### src/rtl/mem_access_unit_if.sv
`default_nettype none
// ============================================================================
//  Module   : mem_access_unit_if
//  Brief    : Request/response and Memory port bundle for mem_access_unit.
//  Revision : 1.0
// ============================================================================
interface mem_access_unit_if;
    logic        reqValid;
    logic        reqReady;
    logic        reqWrite;
    logic [1:0]  reqSize;
    logic        reqSigned;
    logic [31:0] reqAddr;
    logic [31:0] reqWData;
    logic        rspValid;
    logic        rspReady;
    logic [31:0] rspData;
    logic        rspErr;
    logic [31:0] memAddress;
    logic [31:0] memWriteData;
    logic        memWriteEnable;
    logic [31:0] memReadData;

    modport slave (
        input  reqValid, reqWrite, reqSize, reqSigned, reqAddr, reqWData,
        input  rspReady, memReadData,
        output reqReady, rspValid, rspData, rspErr,
        output memAddress, memWriteData, memWriteEnable
    );

    modport master (
        output reqValid, reqWrite, reqSize, reqSigned, reqAddr, reqWData,
        output rspReady, memReadData,
        input  reqReady, rspValid, rspData, rspErr,
        input  memAddress, memWriteData, memWriteEnable
    );
endinterface
`default_nettype wire

### src/rtl/mem_access_unit.sv
`default_nettype none
// ============================================================================
//  Module   : mem_access_unit
//  Brief    : Single-outstanding load/store initiator with sub-word RMW stores.
//  Revision : 1.0
// ============================================================================
module mem_access_unit #(
    parameter int ADDR_SHIFT = 0
) (
    input  wire logic        Clk,
    input  wire logic        Rst_n,
    mem_access_unit_if.slave bus
);
    localparam logic [2:0] c_IDLE    = 3'd0;
    localparam logic [2:0] c_READ    = 3'd1;
    localparam logic [2:0] c_RMW_RD  = 3'd2;
    localparam logic [2:0] c_WRITE   = 3'd3;
    localparam logic [2:0] c_RESP    = 3'd4;
    localparam logic [1:0] c_SZ_BYTE = 2'b00;
    localparam logic [1:0] c_SZ_HALF = 2'b01;
    localparam logic [1:0] c_SZ_WORD = 2'b10;

    logic [2:0]  r_state, w_state_nxt;
    logic [31:0] r_word_idx, r_wdata, r_merge, r_rsp_data;
    logic [1:0]  r_lane, r_size;
    logic        r_signed, r_rsp_err;
    logic [31:0] w_req_idx;
    logic [1:0]  w_req_lane;
    logic        w_accept, w_req_err;
    logic [4:0]  w_shamt;
    logic [31:0] w_rd_shifted, w_load_val, w_lane_mask, w_merged;

    generate
        if (ADDR_SHIFT == 2) begin : g_lane_shift2
            assign w_req_idx  = {2'b00, bus.reqAddr[31:2]};
            assign w_req_lane = bus.reqAddr[1:0];
        end else begin : g_lane_shift0
            assign w_req_idx  = bus.reqAddr;
            assign w_req_lane = 2'b00;
        end
    endgenerate

    assign w_accept = bus.reqValid && (r_state == c_IDLE);

    always_comb begin
        w_req_err = 1'b0;
        case (bus.reqSize)
            c_SZ_BYTE: w_req_err = 1'b0;
            c_SZ_HALF: w_req_err = w_req_lane[0];
            c_SZ_WORD: w_req_err = (w_req_lane != 2'b00);
            default:   w_req_err = 1'b1;
        endcase
    end

    always_ff @(posedge Clk) begin
        if (!Rst_n) begin
            r_state <= c_IDLE;
        end else begin
            r_state <= w_state_nxt;
        end
    end

    always_comb begin
        w_state_nxt = r_state;
        case (r_state)
            c_IDLE: begin
                if (w_accept) begin
                    if (w_req_err)                   w_state_nxt = c_RESP;
                    else if (!bus.reqWrite)          w_state_nxt = c_READ;
                    else if (bus.reqSize == c_SZ_WORD) w_state_nxt = c_WRITE;
                    else                             w_state_nxt = c_RMW_RD;
                end
            end
            c_READ:   w_state_nxt = c_RESP;
            c_RMW_RD: w_state_nxt = c_WRITE;
            c_WRITE:  w_state_nxt = c_RESP;
            c_RESP:   if (bus.rspReady) w_state_nxt = c_IDLE;
            default:  w_state_nxt = c_IDLE;
        endcase
    end

    // Lane position in bits; the same shift serves load extraction and store merge.
    assign w_shamt      = {r_lane, 3'b000};
    assign w_rd_shifted = bus.memReadData >> w_shamt;

    always_comb begin
        w_load_val = w_rd_shifted;
        case (r_size)
            c_SZ_BYTE: w_load_val = {{24{r_signed & w_rd_shifted[7]}},  w_rd_shifted[7:0]};
            c_SZ_HALF: w_load_val = {{16{r_signed & w_rd_shifted[15]}}, w_rd_shifted[15:0]};
            default:   w_load_val = w_rd_shifted;
        endcase
    end

    always_comb begin
        w_lane_mask = (r_size == c_SZ_BYTE) ? 32'h0000_00FF : 32'h0000_FFFF;
        w_merged    = (r_merge & ~(w_lane_mask << w_shamt)) | ((r_wdata & w_lane_mask) << w_shamt);
    end

    always_comb begin
        bus.reqReady       = 1'b0;
        bus.rspValid       = 1'b0;
        bus.memWriteEnable = 1'b0;
        bus.memWriteData   = 32'h0;
        case (r_state)
            c_IDLE:  bus.reqReady = 1'b1;
            c_WRITE: begin
                bus.memWriteEnable = 1'b1;
                bus.memWriteData   = (r_size == c_SZ_WORD) ? r_wdata : w_merged;
            end
            c_RESP:  bus.rspValid = 1'b1;
            default: ;
        endcase
    end

    assign bus.memAddress = r_word_idx;
    assign bus.rspData    = r_rsp_data;
    assign bus.rspErr     = r_rsp_err;

    always_ff @(posedge Clk) begin
        if (!Rst_n) begin
            r_word_idx <= 32'h0;
            r_lane     <= 2'b00;
            r_size     <= 2'b00;
            r_signed   <= 1'b0;
            r_wdata    <= 32'h0;
            r_merge    <= 32'h0;
            r_rsp_data <= 32'h0;
            r_rsp_err  <= 1'b0;
        end else begin
            // Clearing the response here leaves 0 for stores and errors.
            if (w_accept) begin
                r_word_idx <= w_req_idx;
                r_lane     <= w_req_lane;
                r_size     <= bus.reqSize;
                r_signed   <= bus.reqSigned;
                r_wdata    <= bus.reqWData;
                r_rsp_data <= 32'h0;
                r_rsp_err  <= w_req_err;
            end
            if (r_state == c_READ) begin
                r_rsp_data <= w_load_val;
            end
            if (r_state == c_RMW_RD) begin
                r_merge <= bus.memReadData;
            end
        end
    end
endmodule
`default_nettype wire
### src/flat_wrapper.sv
// flat-port wrapper written by rule: the top's interface ports become plain ports
module mem_access_unit_flat 
#(
    parameter int ADDR_SHIFT = 0
)
  (Clk, Rst_n, bus_reqValid, bus_reqWrite, bus_reqSize, bus_reqSigned, bus_reqAddr, bus_reqWData, bus_rspReady, bus_memReadData, bus_reqReady, bus_rspValid, bus_rspData, bus_rspErr, bus_memAddress, bus_memWriteData, bus_memWriteEnable);
  mem_access_unit_if bus_i ();
  input  wire logic Clk;
  input  wire logic Rst_n;
  input wire logic [$bits(bus_i.reqValid)-1:0] bus_reqValid;
  input wire logic [$bits(bus_i.reqWrite)-1:0] bus_reqWrite;
  input wire logic [$bits(bus_i.reqSize)-1:0] bus_reqSize;
  input wire logic [$bits(bus_i.reqSigned)-1:0] bus_reqSigned;
  input wire logic [$bits(bus_i.reqAddr)-1:0] bus_reqAddr;
  input wire logic [$bits(bus_i.reqWData)-1:0] bus_reqWData;
  input wire logic [$bits(bus_i.rspReady)-1:0] bus_rspReady;
  input wire logic [$bits(bus_i.memReadData)-1:0] bus_memReadData;
  output wire logic [$bits(bus_i.reqReady)-1:0] bus_reqReady;
  output wire logic [$bits(bus_i.rspValid)-1:0] bus_rspValid;
  output wire logic [$bits(bus_i.rspData)-1:0] bus_rspData;
  output wire logic [$bits(bus_i.rspErr)-1:0] bus_rspErr;
  output wire logic [$bits(bus_i.memAddress)-1:0] bus_memAddress;
  output wire logic [$bits(bus_i.memWriteData)-1:0] bus_memWriteData;
  output wire logic [$bits(bus_i.memWriteEnable)-1:0] bus_memWriteEnable;
  assign bus_i.reqValid = bus_reqValid;
  assign bus_i.reqWrite = bus_reqWrite;
  assign bus_i.reqSize = bus_reqSize;
  assign bus_i.reqSigned = bus_reqSigned;
  assign bus_i.reqAddr = bus_reqAddr;
  assign bus_i.reqWData = bus_reqWData;
  assign bus_i.rspReady = bus_rspReady;
  assign bus_i.memReadData = bus_memReadData;
  assign bus_reqReady = bus_i.reqReady;
  assign bus_rspValid = bus_i.rspValid;
  assign bus_rspData = bus_i.rspData;
  assign bus_rspErr = bus_i.rspErr;
  assign bus_memAddress = bus_i.memAddress;
  assign bus_memWriteData = bus_i.memWriteData;
  assign bus_memWriteEnable = bus_i.memWriteEnable;
  mem_access_unit #(.ADDR_SHIFT(ADDR_SHIFT)) u_core (.Clk(Clk), .Rst_n(Rst_n), .bus(bus_i));
endmodule
### config.mk
export PLATFORM = ihp-sg13g2
export DESIGN_NAME = mem_access_unit_flat
export DESIGN_NICKNAME = d
export VERILOG_FILES = /design/src/rtl/mem_access_unit_if.sv /design/src/rtl/mem_access_unit.sv /design/src/flat_wrapper.sv
export SDC_FILE = /design/constraint.sdc
export NUM_CORES = 1
export LEC_CHECK = 0
export BUFFER_PORTS_ARGS = -buffer_cell sg13g2_buf_1
export CORE_MARGIN = 24
export CORE_UTILIZATION = 53
export DETAILED_ROUTE_END_ITERATION = 6
export HOLD_SLACK_MARGIN = 0.1
export PLACE_DENSITY = 0.83
export SYNTH_ARGS = -nofsm -noshare
export SYNTH_HDL_FRONTEND = slang
export SYNTH_SLANG_ARGS = --single-unit
### constraint.sdc
create_clock -name Clk -period 1.08 [get_ports Clk]
set_input_delay 0.216 -clock Clk [delete_from_list [all_inputs] [get_ports Clk]]
set_output_delay 0.216 -clock Clk [all_outputs]
set_load 0.005 [all_outputs]
# After elaboration in Yosys (flattened, before gate mapping)
# Index checks and enable logic that the tools add are counted.
totals:
  input_bits: 104
  output_inout_bits: 100
  ff_bits: 135
classes:
  n_bitwise: 6
  n_mux: 16
  n_reduce_logical: 8
  eq_ne: 10
ops:
  columns: ["operator", "count"]
  rows:
  - ["$mux W32", 4]
  - ["$and A32 B32 Y32", 2]
  - ["$pmux W32 S2", 1]
  - ["$not A32 Y32", 1]
  - ["$or A32 B32 Y32", 1]
  - ["$mux W16", 1]
  - ["$mux W3", 4]
  - ["$pmux W3 S4", 1]
  - ["$eq A3 B2 Y1 const B", 2]
  - ["$mux W1", 5]
  - ["$eq A2 B1 Y1 const B", 2]
  - ["$eq A2 B2 Y1 const B", 2]
  - ["$logic_not A2 Y1", 2]
  - ["$eq A3 B1 Y1 const B", 1]
  - ["$eq A3 B3 Y1 const B", 1]
  - ["$logic_not A3 Y1", 1]
  - ["$reduce_or A3 Y1", 1]
  - ["$and A1 B1 Y1", 2]
  - ["$ne A2 B1 Y1 const B", 1]
  - ["$ne A2 B2 Y1 const B", 1]
  - ["$reduce_and A2 Y1", 1]
  - ["$reduce_bool A2 Y1", 1]
  - ["$reduce_or A2 Y1", 1]
  - ["$logic_and A1 B1 Y1", 1]

# Logic depth before layout (Yosys ltp)
# Gate-level depths: netlist of run 1.
logic_depth:
  ltp_word: 7
  depth_mapped: 7
  depth_no_buf: 4

# Worst setup path before layout of run 1
# OpenSTA, ideal clock, no wires.
synth_path:
  kind: "input-to-reg"
  startpoint: "input port bus_reqValid"
  endpoint: "register u_core.r_word_idx[22] (netlist: u_core.bus.memAddress[22])"
  path_stages: 6
  t_arrival_ps: 834
  required_time_ps: 963
  slack_ps: 129
  cell_sequence: "nor2b_2 > nand2_2 > buf_8 > buf_8 > mux2_1 > and2_1"
synth_via:
  elab_chain_cells: 1
synth_lines:
  columns: ["item", "line_no", "text"]
  rows:
  - ["from (decl)", "flat_wrapper.sv:10", "input wire logic [$bits(bus_i.reqValid)-1:0] bus_reqValid;"]
  - ["$logic_and A1 B1 Y1", "mem_access_unit.sv:43", "assign w_accept = bus.reqValid && (r_state == c_IDLE);"]
  - ["to (signal assigned)", "mem_access_unit.sv:133", "r_word_idx <= w_req_idx;"]
  - ["to (decl)", "mem_access_unit.sv:24", "logic [31:0] r_word_idx, r_wdata, r_merge, r_rsp_data;"]
# No other way between the ends.
# A chain may end at the register's enable or synchronous reset.

# Worst setup path after layout of run 1
layout_path:
  startpoint: "register u_core.r_size[1]"
  endpoint: "output port bus_memWriteData[18]"
layout_via:
  elab_chain_cells: 3
layout_lines:
  columns: ["item", "line_no", "text"]
  rows:
  - ["from (decl)", "mem_access_unit.sv:25", "logic [1:0] r_lane, r_size;"]
  - ["from (signal assigned)", "mem_access_unit.sv:135", "r_size <= bus.reqSize;"]
  - ["$eq A2 B2 Y1", "mem_access_unit.sv:109", "bus.memWriteData = (r_size == c_SZ_WORD) ? r_wdata : w_merged;"]
  - ["$mux W32", "mem_access_unit.sv:109", null]
  - ["$mux W32", "mem_access_unit.sv:105", "case (r_state)"]
  - ["to (decl)", "flat_wrapper.sv:23", "output wire logic [$bits(bus_i.memWriteData)-1:0] bus_memWriteData;"]
# No other way between the ends.

==> results_dict.tcl, run 1 <==
set metrics [dict create \
    outcome "finished with violations" \
    violations "max-fanout violations, negative setup slack" \
    cts_tree "done" \
    synth_cell_types 26 \
    postSynthCellCount 605 \
    ant_nets 0 \
    setup-violations-final 142 \
    endpoint_kind "output port" \
    skew_ns 0.009231 \
    cp.required_ns 0.86 \
    use_metal3 0.1711 \
    nNetsFinal 1220 \
    syn_area_per_cell_um2 18.47 \
    netlist_area_um2 11180 \
    grt_pass1_vias 6148 \
    final_util 0.8907 \
    drt_pass1_iterations 5 \
    worstMarginPinSlew_ns 0.2444 \
    drv_fanout 1 \
    route.detailed.drc 0 \
    finalSetupTns_ns -16.91 \
    wl_per_cell_um 36.66 \
    grt_pass1_wl_mm 47.22 \
    fmax_mhz 725.6 \
    cp_max_fo 8 \
    die_w_um 193.2 \
    clock-sinks 127 \
    cts_made_buffers 49 \
    worstSetupPathType "register to output port" \
    vias 6885 \
    dp.cells 970 \
    hold_viol 0 \
    core_area_um2 20270 \
    final_cells 1115 \
    final_common_cell "buf_1" \
    dr_wl_metal3_mm 15.62 \
    grt_max_degree 17 \
    hp-start "bus_reqAddr[11]" \
    arrival_ns 1.16 \
    gp_congestion 0.6060 \
    ir_drop_v 0.006983 \
    r2r_cells 10 \
    critPathLaunchType "register" \
    gr-usage-metal2 0.2929 \
    min_to "u_core.bus.memAddress[11]" \
    rrSetupSlack_ns -0.15 \
    clk_pin_slew_ns 0.02 \
    final_cell_mix "buf_1 (210), tiehi (127), dfrbpq_1 (122), and2_1 (77), buf_8 (77)" \
    rsz0062_at_grt "yes" \
    powerDensity_nw_per_um2 992.9 \
    antenna_found_initial 0 \
    yosys_warnings 1 \
    ys_ff_latch 127 \
    row_count 37 \
    globalRouteTotalUtil 0.1146 \
    finalWirelength_mm 40.88 \
    whs_path_depth 3 \
    worstReg2RegStart "u_core.r_size[1]" \
    layout_min_cycle_time_ns 1.378 \
    wl_metal2_mm 20.06 \
    drv_cap 0 \
    io_buffer_count 203 \
    antennaDiodeCount 0 \
    clock_latency_ns 0.37 \
    clock-root-buffer "buf_8" \
    dieArea_um2 37330 \
    taps 0 \
    fin_ws_ns -0.2982 \
    grt.overflow.total 0 \
    viasPerCell 6.175 \
    initial_core_util 0.5513 \
    area_growth_pct 61.57 \
    slew_violations 0 \
    drtIter0Drc 704 \
    io_pins 204 \
    place_area_um2 13980 \
    rr_endpoint "u_core.bus.rspData[12]" \
    fin_area_um2 18060 \
    period_share 1.276 \
    grt_busiest_layer "Metal2" \
    hold_class "input pin to register" \
    layout-drive-gt1-share 0.2466 \
    p_leak_uw 0.3466 \
    post-dp-hpwl_mm 21.45 \
    grtUsagemetal4 0.009024 \
    wl_metal4_mm 5.044 \
    dieHeight_um 193.2 \
    seq_area_frac_synth 0.5567 \
    max-slew-margin-rel 0.9025 \
    clockBufferDepth 3 \
    h-tree-depth 5 \
]
final cells by class:
cell class	instances	area, µm²
multi-input combinational	419	4817
clock inverter	1	5.443
timing repair buffer	386	4534
tie	127	921.7
clock buffer	49	1504
sequential	127	6231
fill	511	2215
inverter	6	45.36
registers in the layout, indices dropped and copies added (netlist names):
signal / cells
u_core.r_wdata: 32
u_core.r_state: 3
u_core.r_merge: 24
u_core.bus.memAddress: 32
u_core.bus.rspErr: 1
u_core.r_signed: 1
u_core.bus.rspData: 32
u_core.r_size: 2
worst max-delay path, stage by stage (launching register included):
cell,delay (ns)
dfrbpq_2,0.22
nor2b_2,0.17
buf_8,0.12
nand2_1,0.10
a21oi_2,0.10
buf_2,0.09
worst max-delay path by stage:
stage,startpoint,to,slack (ns),cells after the start
global route,u_core.r_size[1],bus_memWriteData[18],-0.36,5
finish,u_core.r_size[1],bus_memWriteData[18],-0.30,5
CTS,u_core.r_state[0],bus_memWriteData[1],-0.26,7
global placement,bus_reqValid,u_core.bus.memAddress[17],0.01,7
detailed placement,bus_reqValid,u_core.bus.rspData[21],-0.24,9
floorplan,bus_reqValid,u_core.bus.memAddress[22],0.13,6
routing by layer:
layer / vias to the layer above / share of wire
Metal1: 3031 / -
Metal2: 3283 / 0.49
Metal3: 553 / 0.38
Metal4: 18 / 0.12
Metal5: - / 0.0039
cells in the mapped netlist (all sizes together):
library cell,instances,area (µm²)
o21ai,2,18.14
nor2b,5,52.62
nor3,3,34.47
nand2,110,805.6
dfrbpq,127,6222
mux2,67,1216
a22oi,10,108.5
a21oi,77,698.5
a221oi,16,232.2
buf,52,553.4
or2,1,9.072
tiehi,1,7.258
inv,6,32.66
and2,77,698.5
nand2b,25,226.8
nor2,12,94.35
a21o,10,127.0
nand3b,1,12.70
nand3,3,27.22
metrics by stage:
| stage | hold WS [ns] | setup WS (ns) | power [µW] |
|---|---|---|---|
| final | 0.1173 | -0.2982 | 17930 |
| after global routing | 0.1004 | -0.3584 | 18390 |
| after CTS | 0.1001 | -0.2569 | 16700 |
| after detailed placement | 0.2872 | -0.2413 | 10210 |
| after global placement | 0.2793 | 0.01250 | 10110 |
| after floorplan | 0.2785 | 0.1288 | 9265 |
logic make-up after synthesis:
family,count (synthesis),synth area share
DFF,127,0.5567
muxes,67,0.1088
other,1,0.0006494
AOI/OAI and AO/OA,115,0.1060
and+or+nand+nor,237,0.1755
buffers and inverters,58,0.05244
what timing repair did:
action	CTS	global route
hold endpoints to repair	59	14
setup buffers	14	21
gates resized for setup	100	142
pin swaps	12	30
hold buffers	51	14
setup endpoints to repair	63	138
report_power, final:
part	internal, µW	switching [µW]
clock network	4390	1900
logic	2260	1820
registers	7260	312
No activity file was read; power rests on OpenSTA's default activity.
==> run 2: changes to the inputs <==
--- a/config.mk
+++ b/config.mk
@@ -5,12 +5,12 @@
 export SDC_FILE = /design/constraint.sdc
 export NUM_CORES = 1
 export LEC_CHECK = 0
-export BUFFER_PORTS_ARGS = -buffer_cell sg13g2_buf_1
 export CORE_MARGIN = 24
-export CORE_UTILIZATION = 53
+export CORE_UTILIZATION = 54
 export DETAILED_ROUTE_END_ITERATION = 6
+export DONT_BUFFER_PORTS = 1
 export HOLD_SLACK_MARGIN = 0.1
-export PLACE_DENSITY = 0.83
+export PLACE_DENSITY = 0.73
 export SYNTH_ARGS = -nofsm -noshare
 export SYNTH_HDL_FRONTEND = slang
 export SYNTH_SLANG_ARGS = --single-unit
==> run 2 against run 1 <==
Effect of this change:
- the run still ends with max-fanout violations, negative setup slack unresolved
- highest routed layer is now Metal4
- fmax grew 4.8%
- combinational power shrank 27%
- critical endpoint unchanged
- total power fell by 6.9%
- first-iteration DRC count down 47%
- largest cell class unchanged
- sequential power about the same
- count of clock-buffer cells in the layout is the same
- sequential share of layout area up 3.8 points
- setup slack gained 0.064 ns
- critical path type unchanged
- hold slack better by 0.011 ns
- wire length is 26% lower
==> results_dict.tcl, run 2 (synthesized netlist as in run 1, its figures left out) <==
set metrics [dict create \
    cpMaxStageDelayCell "dfrbpq_2" \
    p_total_uw 16700 \
    ant_nets 0 \
    skew_ns 0.01320 \
    period_share 1.217 \
    final_cell_mix "tiehi (127), dfrbpq_1 (123), dlygate4sd3_1 (102), nand2_1 (100), and2_1 (76)" \
    rr_endpoint "u_core.r_wdata[11]" \
    clock_latency_ns 0.36 \
    slew_violations 0 \
    fmax_mhz 760.7 \
    violations "max-fanout violations, negative setup slack" \
    outcome "finished with violations" \
    initial_core_util 0.5568 \
    h-tree-depth 5 \
    hold_viol 0 \
    powerDensity_nw_per_um2 1027 \
    cp.required_ns 0.86 \
    area_growth_pct 45.49 \
    clk_pin_slew_ns 0.02 \
    grt_max_degree 68 \
    whs_path_depth 3 \
    worstReg2RegStart "u_core.r_state[0]" \
    rrSetupSlack_ns -0.05 \
    critPathLaunchType "register" \
    post-dp-hpwl_mm 19.46 \
    path_depth 5 \
    crit_start "u_core.r_state[0]" \
    grt_pass1_vias 5196 \
    r2r_cells 9 \
    antenna_found_initial 0 \
    dieHeight_um 191.9 \
    ir_drop_v 0.01944 \
    row_count 37 \
    place_ws_ns -0.1905 \
    worstSetupPathType "register to output port" \
    endpoint_kind "output port" \
    core_area_um2 20070 \
    drtIter0Drc 375 \
    cts_tree "done" \
    io_pins 204 \
    io_buffer_count 0 \
    dp.cells 752 \
    dieArea_um2 36810 \
    arrival_ns 1.10 \
    rsz0062_at_grt "yes" \
    slowest_delay_ns 0.18 \
    cp_max_fo 6 \
    clock-sinks 127 \
    route.detailed.drc 0 \
    wl_per_cell_um 32.71 \
    nNetsFinal 1033 \
    crit_end "bus_memWriteData[18]" \
    drv_cap 0 \
    fill_cells 657 \
    grt.overflow.total 0 \
    clockBufferDepth 3 \
    cts_made_buffers 49 \
    fin_ws_ns -0.2346 \
    setup-violations-final 68 \
    p_leak_uw 0.4084 \
    worstPathCellList "nor2b_2, nand2_2, buf_8, buf_2, a21oi_2" \
    layout_min_cycle_time_ns 1.315 \
    hold_class "input pin to register" \
    critPathTopFamily "simple AND/OR/NAND/NOR gates" \
    vias 5353 \
    gp_congestion 0.6012 \
    viasPerCell 5.768 \
    drv_fanout 2 \
    grt_pass1_wl_mm 38.06 \
    layout-drive-gt1-share 0.1756 \
    final_common_cell "tiehi" \
    max-slew-margin-rel 0.9172 \
    final_util 0.8101 \
    finalWirelength_mm 30.35 \
    die_w_um 191.9 \
    drt_pass1_iterations 4 \
    antennaDiodeCount 0 \
    final_cells 928 \
    globalRouteTotalUtil 0.09349 \
    taps 0 \
    worstMarginPinSlew_ns 0.2076 \
    clock-root-buffer "buf_8" \
    cp_num_buf_inv 2 \
]
[run 2: changes by cell type in the layout (fill, tap and decap cells not counted), moves of 18 or more]
cell,before,now
nand2_2,57,10
buf_2,51,26
nand2_1,53,100
a21oi_1,34,52
dlygate4sd3_1,65,102
a21oi_2,43,25
buf_8,77,58
buf_1,210,32
[run 2: what timing repair did]
| item | 4_1_cts | 5_1_grt |
|---|---|---|
| pin swaps | 15 | 16 |
| setup buffers | 16 | 9 |
| hold endpoints to repair | 127 | 66 |
| hold buffers | 36 | 67 |
| endpoints found under the setup margin | 69 | 108 |
| gates resized for setup | 74 | 31 |
[run 2: worst min-delay path by stage]
stage                           startpoint                   endpoint
floorplan           u_core.bus.rspData[10]     u_core.bus.rspData[10]
global placement        u_core.r_merge[16]         u_core.r_merge[16]
detailed placement      u_core.r_merge[11]         u_core.r_merge[11]
CTS                                  Rst_n  u_core.bus.memAddress[11]
global route                  bus_rspReady          u_core.r_state[0]
finish                        bus_rspReady          u_core.r_state[0]
[run 2: tightest hold or removal path, delay by kind of cell]
| family | cells | cell delay (ns) |
|---|---|---|
| AO/OA/AOI/OAI | 3 | 0.22 |
[run 2: layout make-up]
| cell class | count | area, µm² | area share |
|---|---|---|---|
| Sequential cell | 127 | 6229 | 0.3831 |
| Clock inverter | 1 | 5.443 | 0.0003347 |
| Tie cell | 127 | 921.7 | 0.05668 |
| Timing Repair Buffer | 199 | 3019 | 0.1857 |
| Inverter | 6 | 38.10 | 0.002343 |
| Multi-Input combinational cell | 419 | 4543 | 0.2794 |
| Clock buffer | 49 | 1504 | 0.09250 |
[run 2: where the power goes]
part	switching, µW	internal, µW	total (µW)
registers	331	7260	7590
logic	1280	1690	2980
clock network	1750	4380	6130
total	3360	13300	16700
[run 2: routing by layer]
metal | global-route usage | share of wire | routed length (µm) | vias to the layer above
Metal1 | - | - | - | 2662
Metal2 | 0.2213 | 0.53 | 16170 | 2509
Metal3 | 0.1555 | 0.42 | 12790 | 182
Metal4 | 0.004635 | 0.046 | 1394 | 0
Metal5 | 0 | 0 | 0 | -
[run 2: through the flow]
stage / hold slack, ns / instance area [µm²] / TNS, ns
finish: 0.1286 / 16260 / -7.307
global placement: 0.2919 / 12280 / -0.06462
detailed placement: 0.2947 / 12290 / -4.229
floorplan: 0.2785 / 12090 / 0
global route: 0.1238 / 16260 / -11.61
CTS: -0.04303 / 14900 / -7.057
==> run 3: changes to the inputs <==
--- a/config.mk
+++ b/config.mk
@@ -10,7 +10,7 @@
 export DETAILED_ROUTE_END_ITERATION = 6
 export DONT_BUFFER_PORTS = 1
 export HOLD_SLACK_MARGIN = 0.1
-export PLACE_DENSITY = 0.73
+export PLACE_DENSITY = 0.78
 export SYNTH_ARGS = -nofsm -noshare
 export SYNTH_HDL_FRONTEND = slang
 export SYNTH_SLANG_ARGS = --single-unit
==> run 3 against run 2 <==
Effect of this change:
- the run still ends with max-fanout violations, negative setup slack unresolved
- global-route usage grew 0.14 points
- critical path depth shrank 1
- die area is the same
- clock skew shrank 0.0020 ns
- fmax shrank 0.48%
- register-to-register slack is essentially flat
- critical endpoint is now bus_memWriteData[17]
==> results_dict.tcl, run 3 (synthesized netlist as in run 1, its figures left out) <==
set metrics [dict create \
    p_leak_uw 0.4006 \
    rsz0062_at_grt "yes" \
    drv_cap 0 \
    grt_max_degree 68 \
    swShare 0.2059 \
    nNetsFinal 1031 \
    wl_per_cell_um 34.46 \
    fin_ws_ns -0.2409 \
    initial_core_util 0.5568 \
    clockBufferDepth 3 \
    clock-root-buffer "buf_8" \
    fill_cells 656 \
    ir_drop_v 0.01904 \
    core_area_um2 20070 \
    layout_min_cycle_time_ns 1.321 \
    worstMarginPinSlew_ns 0.1838 \
    critPathLaunchType "register" \
    clock-sinks 127 \
    dieHeight_um 191.9 \
    layout-drive-gt1-share 0.1879 \
    drtIter0Drc 413 \
    viasPerCell 6.057 \
    hold_viol 0 \
    finalWirelength_mm 31.91 \
    p_total_uw 16920 \
    dieArea_um2 36810 \
    wl_metal2_mm 17.27 \
    fin_area_um2 16420 \
    globalRouteTotalUtil 0.09494 \
    final_cells 926 \
    antennaDiodeCount 0 \
    grt_pass1_wl_mm 38.89 \
    antenna_found_initial 0 \
    skew_ns 0.01121 \
    ant_nets 0 \
    h-tree-depth 5 \
    p_switching_uw 3484 \
    io_pins 204 \
    slew_violations 0 \
    die_w_um 191.9 \
    row_count 37 \
    grt_pass1_vias 5208 \
    cts_made_buffers 49 \
    place_ws_ns -0.05200 \
    cp_max_fo 4 \
    fmax_mhz 757.1 \
    grt.overflow.total 0 \
    p_int_uw 13440 \
    dr_wl_metal3_mm 12.73 \
    hold_class "input pin to register" \
    endpoint_kind "output port" \
    holdWs_ns 0.1404 \
    arrival_ns 1.10 \
    crit_start "u_core.r_size[1]" \
    dp.cells 750 \
    worstSetupPathType "register to output port" \
    route.detailed.drc 0 \
    post-dp-hpwl_mm 19.29 \
    gp_congestion 0.5854 \
    area_growth_pct 46.88 \
    powerDensity_nw_per_um2 1031 \
    place_area_um2 12280 \
    final_common_cell "tiehi" \
    period_share 1.223 \
    wl_metal4_mm 1.893 \
    vias 5609 \
    worstReg2RegStart "u_core.r_state[0]" \
    violations "max-fanout violations, negative setup slack" \
    hp-start "bus_reqSize[0]" \
    final_cell_mix "tiehi (127), dfrbpq_1 (122), dlygate4sd3_1 (102), nand2_1 (83), and2_1 (73)" \
    clk_pin_slew_ns 0.02 \
    p_seq_frac 0.450 \
    max-slew-margin-rel 0.9267 \
    io_buffer_count 0 \
    setup-violations-final 37 \
    regArea_um2 6231 \
    multi_input_area_um2 4607 \
    taps 0 \
    clockPowerShare 0.365 \
    outcome "finished with violations" \
    drv_fanout 2 \
    cp.required_ns 0.86 \
    drt_pass1_iterations 5 \
    combinationalPowerShare 0.186 \
    cts_tree "done" \
    clock_latency_ns 0.36 \
]
-- run 3: per-layer routing --
metal   vias to the layer above  GRT usage  share of wire
Metal1                     2665          -              -
Metal2                     2695     0.2346           0.54
Metal3                      244     0.1499           0.40
Metal5                        -          0        0.00075
Metal4                        5   0.005123          0.059
-- run 3: worst max-delay path: stages, from the launching register on --
cell	delay, ns
dfrbpq_2	0.19
nor2b_2	0.20
buf_2	0.16
nand2_1	0.11
a21oi_2	0.09
-- run 3: layout make-up --
| cell class | count | share of cell area |
|---|---|---|
| clock buffers | 49 | 0.09162 |
| clock inverters | 1 | 0.0003316 |
| inverters | 6 | 0.002763 |
| multi-input cells | 419 | 0.2806 |
| flip-flops and latches | 127 | 0.3795 |
| tie cells | 127 | 0.05614 |
| repair buffers | 197 | 0.1890 |
-- run 3: repair_timing --
item | 4_1_cts | 5_1_grt
setup endpoints to repair | 60 | 117
hold buffers | 42 | 61
pin swaps | 24 | 22
setup buffers | 16 | 9
gates resized for setup | 79 | 43
hold endpoints to repair | 127 | 66
-- run 3: final timing paths --
kind                                        endpoint  slack (ns)  depth (start not counted)
worst max-delay path            bus_memWriteData[17]       -0.24                          4
worst min-delay path               u_core.r_state[0]        0.14                          4
worst max register to register    u_core.r_wdata[20]       -0.04                          8
worst min register to register    u_core.r_merge[18]        0.32                          2
-- run 3: metrics by stage --
step | setup TNS (ns) | utilization
after floorplan | 0 | -
after global placement | -0.1057 | 0.6120
after detailed placement | -1.019 | 0.6120
after CTS | -5.472 | 0.7484
after global routing | -8.082 | 0.8179
final | -5.717 | 0.8179
-- run 3: power groups by stage --
stage | logic [µW] | clock network, µW | registers (µW)
6_report | 3140 | 6170 | 7610
4_1_cts | 2520 | 6140 | 7590
3_5_place_dp | 2160 | 0 | 7630
2_1_floorplan | 1810 | 0 | 7460
3_3_place_gp | 2100 | 0 | 7610
5_1_grt | 3350 | 6430 | 7670
